**config.mk**
```make
export PLATFORM = ihp-sg13g2
export DESIGN_NAME = fsm_vec_driver
export DESIGN_NICKNAME = d
export VERILOG_FILES = /design/src/rtl/fsm_vec_driver.sv
export SDC_FILE = /design/constraint.sdc
export NUM_CORES = 1
export LEC_CHECK = 0
export ABC_AREA = 0
export BUFFER_PORTS_ARGS = -buffer_cell sg13g2_buf_4
export CAP_MARGIN = 0
export CORE_ASPECT_RATIO = 0.9
export CORE_MARGIN = 20
export CORE_UTILIZATION = 50
export DETAILED_ROUTE_END_ITERATION = 8
export GPL_TIMING_DRIVEN = 0
export PLACE_DENSITY_LB_ADDON = 0.05
export SYNTH_ARGS = -nofsm -noshare
export SYNTH_HDL_FRONTEND = slang
export SYNTH_SLANG_ARGS = --single-unit
```
**constraint.sdc**
```tcl
create_clock -name clk -period 2 [get_ports clk]
set_input_delay 0.3 -clock clk [delete_from_list [all_inputs] [get_ports clk]]
set_output_delay 0.3 -clock clk [all_outputs]
set_load 0.05 [all_outputs]
```
**src/rtl/fsm_vec_driver.sv**
```systemverilog
// Vector replay driver/checker for a 2-in/2-out Mealy FSM: drives {i,j} from a small
// table, one vector per clock, and counts mismatches of the returned {x,y}.
module fsm_vec_driver #(
   parameter int  DEPTH  = 8,
   parameter int  CNT_W  = 4,
   localparam int ADDR_W = $clog2(DEPTH)
) (
   input  logic              clk,
   input  logic              rstn,
   input  logic              load_en,
   input  logic [ADDR_W-1:0] load_addr,
   input  logic [1:0]        load_ij,
   input  logic [1:0]        load_xy,
   input  logic [ADDR_W:0]   len,
   input  logic              start,
   input  logic              abort,
   input  logic              x,
   input  logic              y,
   output logic              i,
   output logic              j,
   output logic              busy,
   output logic              done,
   output logic              pass,
   output logic [CNT_W-1:0]  err_count,
   output logic [ADDR_W-1:0] first_err_idx
);

   typedef enum logic [1:0] {IDLE, RUN, DONE} state_e;

   typedef struct packed {
      logic [1:0] ij;
      logic [1:0] xy;
   } vec_t;

   localparam logic [ADDR_W:0] DEPTH_W = (ADDR_W + 1)'(DEPTH);

   vec_t              mem_q [DEPTH];
   state_e            state_q, state_d;
   logic [ADDR_W-1:0] idx_q, idx_d;
   logic [ADDR_W:0]   len_q, len_d;
   logic [1:0]        ij_q, ij_d;
   logic [CNT_W-1:0]  err_q, err_d;
   logic [ADDR_W-1:0] first_q, first_d;
   logic              pass_q, pass_d;

   logic [ADDR_W:0]   len_clamp;
   logic              mismatch;
   logic              last_vec;
   vec_t              cur_vec;
   vec_t              nxt_vec;

   // NOTE: the vector table has no reset; it is only meaningful once loaded, and
   // leaving it out of the reset tree lets it map onto plain RAM/register-file cells.
   always_ff @(posedge clk) begin
      if (load_en && state_q != RUN && {1'b0, load_addr} < DEPTH_W)
         mem_q[load_addr] <= '{ij: load_ij, xy: load_xy};
   end

   // NOTE: sequential state uses non-blocking assignments so every register sees
   // the pre-edge value of every other register.
   always_ff @(posedge clk or negedge rstn) begin
      if (!rstn) begin
         state_q <= IDLE;
         idx_q   <= '0;
         len_q   <= '0;
         ij_q    <= 2'b00;
         err_q   <= '0;
         first_q <= '0;
         pass_q  <= 1'b0;
      end else begin
         state_q <= state_d;
         idx_q   <= idx_d;
         len_q   <= len_d;
         ij_q    <= ij_d;
         err_q   <= err_d;
         first_q <= first_d;
         pass_q  <= pass_d;
      end
   end

   assign len_clamp = (len > DEPTH_W) ? DEPTH_W : len;
   assign cur_vec   = mem_q[idx_q];
   assign nxt_vec   = mem_q[idx_q + 1'b1];
   assign mismatch  = ({x, y} != cur_vec.xy);
   assign last_vec  = ({1'b0, idx_q} == len_q - 1'b1);

   // NOTE: every _d gets a default before the case, so no path leaves a
   // combinational output unassigned and no latch is inferred.
   always_comb begin
      state_d = state_q;
      idx_d   = idx_q;
      len_d   = len_q;
      ij_d    = 2'b00;
      err_d   = err_q;
      first_d = first_q;
      pass_d  = pass_q;
      unique case (state_q)
         IDLE: begin
            if (start && !abort) begin
               err_d   = '0;
               first_d = '0;
               pass_d  = 1'b0;
               if (len_clamp == '0) begin
                  state_d = DONE;
                  pass_d  = 1'b1;
               end else begin
                  state_d = RUN;
                  len_d   = len_clamp;
                  idx_d   = '0;
                  ij_d    = mem_q[0].ij;
               end
            end
         end
         RUN: begin
            if (abort) begin
               state_d = IDLE;
            end else begin
               if (mismatch) begin
                  if (err_q != '1) err_d = err_q + 1'b1;
                  if (err_q == '0) first_d = idx_q;
               end
               if (last_vec) begin
                  state_d = DONE;
                  pass_d  = (err_q == '0) && !mismatch;
               end else begin
                  idx_d = idx_q + 1'b1;
                  ij_d  = nxt_vec.ij;
               end
            end
         end
         DONE:    state_d = IDLE;
         default: state_d = IDLE;
      endcase
   end

   always_comb begin
      busy          = (state_q == RUN);
      done          = (state_q == DONE);
      i             = ij_q[1];
      j             = ij_q[0];
      pass          = pass_q;
      err_count     = err_q;
      first_err_idx = first_q;
   end

endmodule

```
== Word-level counts from Yosys, hierarchy flattened ==
Memory sizes are Yosys's and may differ from the RTL's.
Cells that the tools add are included.

* Bits in registers: 19
* RAM bits: 32
* Bits of input ports: 18
* Output and inout port bits: 12
* Word-level logic and storage cells: 76
* Memories kept: 1

* $add $sub $neg: 3
* Magnitude comparators: 1
* Equal/unequal tests: 15
* Multiplexer cells: 33
* Bitwise logic cells: 1
* Reduce and logical (&&, ||, !) cells: 15

{| class="wikitable"
|+ Memory list
! name !! words !! bits a word !! read ports !! clocked after Yosys merged registers in !! write ports !! RTL line !! RTL
|-
| mem_q || 8 || 4 || 3 || 0 || 1 || 37 || <nowiki>vec_t mem_q [DEPTH];</nowiki>
|}

{| class="wikitable"
|+ Operator list
! cell !! number
|-
| 3-bit two-way mux || 8
|-
| 4-bit two-way mux || 5
|-
| 2-bit two-way mux || 8
|-
| 5-bit AND reduction || 3
|-
| 3-bit case mux with 2 select lines || 2
|-
| 2-bit by 1-bit inequality test with 1-bit output (second input constant) || 5
|-
| 4-bit zero test || 2
|-
| 2-bit inequality test (second input constant) || 4
|-
| 2-bit case mux with 2 select lines || 2
|-
| 4-bit case mux with 2 select lines || 1
|-
| 1-bit two-way mux || 6
|-
| 4-bit by 1-bit adder with 4-bit output (second input constant) || 1
|-
| 3-bit by 4-bit == test with 1-bit output || 1
|-
| 4-bit > comparator (second input constant) || 1
|-
| 4-bit inequality test (second input constant) || 1
|-
| 4-bit AND reduction || 1
|-
| 4-bit by 1-bit subtractor with 4-bit output (second input constant) || 1
|-
| 3-bit by 1-bit adder with 3-bit output (second input constant) || 1
|-
| 1-bit logical AND || 3
|-
| 3-bit by 2-bit inequality test with 1-bit output (second input constant) || 1
|-
| 3-bit AND reduction || 1
|-
| 2-bit by 1-bit == test with 1-bit output (second input constant) || 1
|-
| 2-bit == test (second input constant) || 1
|-
| 1-bit zero test || 2
|-
| 6 further kinds || 6
|}

== Depth between registers and ports, before layout ==
An unclocked memory read counts as a cell.

* Word-level depth: 7
* Gate-level depth with buffers: 7
* Mapped depth without buffers: 6

== Worst setup path after synthesis ==
No wires, ideal clock.

* Path kind: register -> register
* Start point: register idx_q[0]
* End point: register first_q[0], in the netlist first_err_idx[0]
* Setup time: 0.123 ns
* Arrival time: 1.165 ns
* Data required time: 1.877 ns
* Slack: 0.712 ns
* Stages on the path, launching flop included: 8
* Buffers on the path: 1
* Clock period less this slack: 1.288 ns
* Cell sequence: dfrbpq_1 -> buf_16 -> mux2_1 -> mux4_1 -> xnor2_1 -> and3_1 -> nor3_2 -> mux2_1

* Longest elaborated chain between the ends: 4
* Elaborated cells between the ends (all ways): 8
* Those cells by class: eq/ne (2); mux (4); reduce/logical (1); memory (1)

{| class="wikitable"
|+ RTL lines
! what !! RTL line !! RTL
|-
| start, declared || 39 || <nowiki>logic [ADDR_W-1:0] idx_q, idx_d;</nowiki>
|-
| start signal, assigned || 72 || <nowiki>idx_q <= idx_d;</nowiki>
|-
| memory read 8 x 4 bit or 3-bit two-way mux (tied branches) || n/a ||
|-
| 2-bit inequality test or 3-bit two-way mux (tied branches) || 84, 118 ||
|-
| 2-bit by 1-bit inequality test with 1-bit output (no source line) or 3-bit two-way mux (tied branches) || n/a ||
|-
| 5-bit AND reduction (no source line) or 3-bit case mux with 2 select lines (tied branches) || n/a ||
|-
| end signal, assigned || 76 || <nowiki>first_q <= first_d;</nowiki>
|-
| end, declared || 43 || <nowiki>logic [ADDR_W-1:0] first_q, first_d;</nowiki>
|}

Several ways; a longest one is shown, not always the timed one. The select of a mux whose other input is x is not followed.
A chain may end at the register's enable or synchronous reset.

== Final worst setup path ==
* Start point: register idx_q[0]
* End point: register idx_q[0]

* Longest elaborated chain between the ends: 4
* Elaborated cells between the ends (all ways): 7
* Those cells by class: add/sub (1); eq/ne (2); mux (3); reduce/logical (1)

{| class="wikitable"
|+ RTL lines
! what !! RTL line !! RTL
|-
| 3-bit by 1-bit adder with 3-bit output || 126 || <nowiki>idx_d = idx_q + 1'b1;</nowiki>
|-
| 3-bit two-way mux || 122 || <nowiki>if (last_vec) begin</nowiki>
|-
| 3-bit two-way mux || 115 || <nowiki>if (abort) begin</nowiki>
|-
| 3-bit case mux with 2 select lines || 97 || <nowiki>unique case (state_q)</nowiki>
|}

Several ways; a longest one is shown, not always the timed one. The select of a mux whose other input is x is not followed.

==> flow_summary.ini <==
[status]
status = finished clean

[timing]
worstMarginPinSlew_ns = 0.446
skew_ns = 0.00721
fin_crit_ns = 1.85
drv_fanout = 0
timing_hold_violations_final = 0
period_share = 0.923
setup_viol = 0
maxSlewHeadroom = 0.822
rsz0062_at_grt = false
max_freq_ghz = 0.542
finalMaxSlewViolations = 0
timing.hold.ws_ns = 0.231
finalSetupTns_ns = 0

[flow_run]
max-cap-violations = 0

[floorplanning]
n_tap_cell = 0
die_h_um = 131
die_w_um = 142
rows = 23
dieArea_um2 = 18600
coreArea_um2 = 8810
start_util = 0.528
pin_count = 30

[pwr]
net-switching-power_uw = 618
p_int_mw = 2.30
p_leak_nw = 240
ir_drop_mv = 4.27
pwr-share-comb = 0.249
switching_share = 0.212
p_per_area_nw_per_um2 = 531
p_clk_frac = 0.136
seqPwrFrac = 0.615

[worst_hold_path]
holdPathStages = 3
min_path_type = in2reg

[clock_tree]
hold_buffers = 0
clk_latency_ns = 0.24
cts.path.max_buffers = 2
clkTransAtPathRegs_ns = 0.05
clock-sinks = 51
cts_tree = built
numCtsBuffers = 9
cts-root-buf = buf_4
postCtsResizedCells = 0
htree_levels = 3
postCtsSetupBuffers = 0

[drt]
via_per_inst = 5.71
ant_nets = 0
vias = 1649
wl_metal3_um = 3280
wire_per_inst_um = 25.0
firstDrtPassIters = 4
wl_um = 7230
drt-initial-drc-count = 84
drc = 0
drt-metal2-wl_um = 3910
metal4_length_um = 39

[yosys]
synth_cell_types = 31
yosysSeqAreaShare = 0.538
synth_seq_cells = 51
ys.flop_type = dfrbpq_1
synth.cell_area_um2 = 4640
synth_common_cells = dfrbpq_1 (51), mux2_1 (51), nor2_1 (14)
syn-instance-count = 208
yosys_warnings = 1
avgSynthCellArea_um2 = 22.3
synth_top_cell_by_area = dfrbpq_1
synth_top_area_frac = 0.538
synth_area_leaders = dfrbpq_1 (54%), mux2_1 (20%), mux4_1 (4.9%)

[finish]
drive_above_1_share = 0.152
fin_nets = 304
multiInputGateArea_um2 = 1930
syn2layout_area_growth_pct = 18.4
seq_area_um2 = 2500
fillers = 442
antenna_cells = 0

[global_route]
antenna_found_initial = 0
grt_overflow = 0
grt_pass1_wl_um = 11500
grt_usage = 0.0555
grt_pass1_vias = 1812
grt_max_degree = 9

[setup_path]
cp_data_arrival_time_ns = 1.97
worstPathRequired_ns = 2.12
worstPathCellList = buf_16 > buf_1 > buf_8 > buf_1 > nand3_1 > a221oi_1 > nand2b_1 > a21oi_1 > mux2_1
crit_path_max_fanout = 8
max_stage_delay_ns = 0.25
end_kind = flip-flop
reg2regPathDepth = 9
crit_slowest_cell = buf_1
cp-start-kind = flip-flop
crit_top_cell = buf_1
critical_path_class = reg2reg

[place]
port_buffers = 29
dp_hpwl_um = 5650
routabilityCongestion = 0.486
-- path summary, 6_finish.rpt --
| path | slack, ns | to | startpoint |
|---|---|---|---|
| min in group asynchronous | 0.40 | state_q[0]$_DFFE_PN0P_ | rstn |
| hold / removal | 0.23 | len_q[2]$_DFFE_PN0P_ | len[2] |
| max in group asynchronous | 1.29 | err_count[2]$_DFFE_PN0P_ | rstn |
| setup / recovery | 0.15 | idx_q[0]$_DFFE_PN0P_ | idx_q[0]$_DFFE_PN0P_ |
| hold reg to reg | 0.32 | mem_q[4][2]$_DFFE_PP_ | mem_q[4][2]$_DFFE_PP_ |
| setup reg to reg | 0.15 | idx_q[0]$_DFFE_PN0P_ | idx_q[0]$_DFFE_PN0P_ |
-- logic make-up after synthesis --
family	Yosys count	share of synthesized area
other	1	0.00156
flip-flops	51	0.538
AND/OR/NAND/NOR	56	0.109
multiplexers	57	0.248
AO/OA/AOI/OAI	19	0.0402
buffers and inverters	18	0.0445
XOR/XNOR	6	0.0188
-- layout by cell type, fill, tap and decap left out --
cell,netlist,final
or3_1,2,2
xor2_1,1,1
xnor2_1,5,5
nand2_1,5,5
nor2b_1,4,4
inv_1,11,16
buf_16,1,1
buf_4,2,40
mux4_1,6,6
nand4_1,1,1
a21o_1,1,1
o21ai_1,8,8
nand3_1,6,6
buf_8,1,1
and3_1,1,1
a221oi_1,1,1
nor3_1,5,5
or2_1,2,2
nand3b_1,2,2
a21oi_1,6,6
nand2b_1,6,6
nor2_1,14,14
a22oi_1,3,3
buf_1,2,9
nor3_2,1,1
and2_1,5,5
inv_16,1,1
dfrbpq_1,51,51
mux2_1,51,51
tiehi,1,32
nor4_1,2,2
-- cell type report --
type / instances / area share
Tie cell: 32 / 0.0422
Clock buffer: 9 / 0.0238
Clock inverter: 5 / 0.00495
Multi-Input combinational cell: 138 / 0.351
Buffer: 6 / 0.0205
Sequential cell: 51 / 0.454
Timing Repair Buffer: 36 / 0.0858
Inverter: 12 / 0.0172
-- state kept, by name, indices dropped and copies added, names as in the netlist --
signal / cells
mem_q: 32
err_count: 4
len_q: 4
first_err_idx: 3
idx_q: 3
ij_q: 2
state_q: 2
pass: 1
-- power groups by stage --
stage	clock, mW	combinational [mW]	sequential, mW
3_3_place_gp	0	0.710	1.82
5_1_grt	0.445	0.789	1.82
4_1_cts	0.408	0.736	1.80
3_5_place_dp	0	0.734	1.82
2_1_floorplan	0	0.524	1.84
6_report	0.398	0.728	1.80
-- worst max-delay path: cells and delay by family, from the launching register on --
kind / cells / cell delay, ns
compound gates: 2 / 0.38
buf+inv: 4 / 0.72
flops: 1 / 0.22
mux: 1 / 0.17
simple gates: 2 / 0.26
-- per-layer routing --
metal / track usage / share of wire / up-vias
Metal4: 0 / 0.0054 / 0
Metal5: 0 / 0 / -
Metal1: - / - / 914
Metal2: 0.134 / 0.54 / 726
Metal3: 0.0927 / 0.45 / 9
-- stage by stage --
| step | cell area [um^2] | total power, mW | std cells | utilization | setup slack, ns |
|---|---|---|---|---|---|
| floorplan | 4870 | 2.36 | 239 | - | 0.712 |
| global placement | 5290 | 2.53 | 268 | 0.601 | 0.639 |
| global route | 5500 | 3.05 | 289 | 0.625 | 0.0115 |
| finish | 5500 | 2.92 | 289 | 0.625 | 0.154 |
| CTS | 5500 | 2.94 | 289 | 0.625 | 0.166 |
| detailed placement | 5340 | 2.55 | 275 | 0.607 | 0.182 |
(Power assumes the default switching activity.)
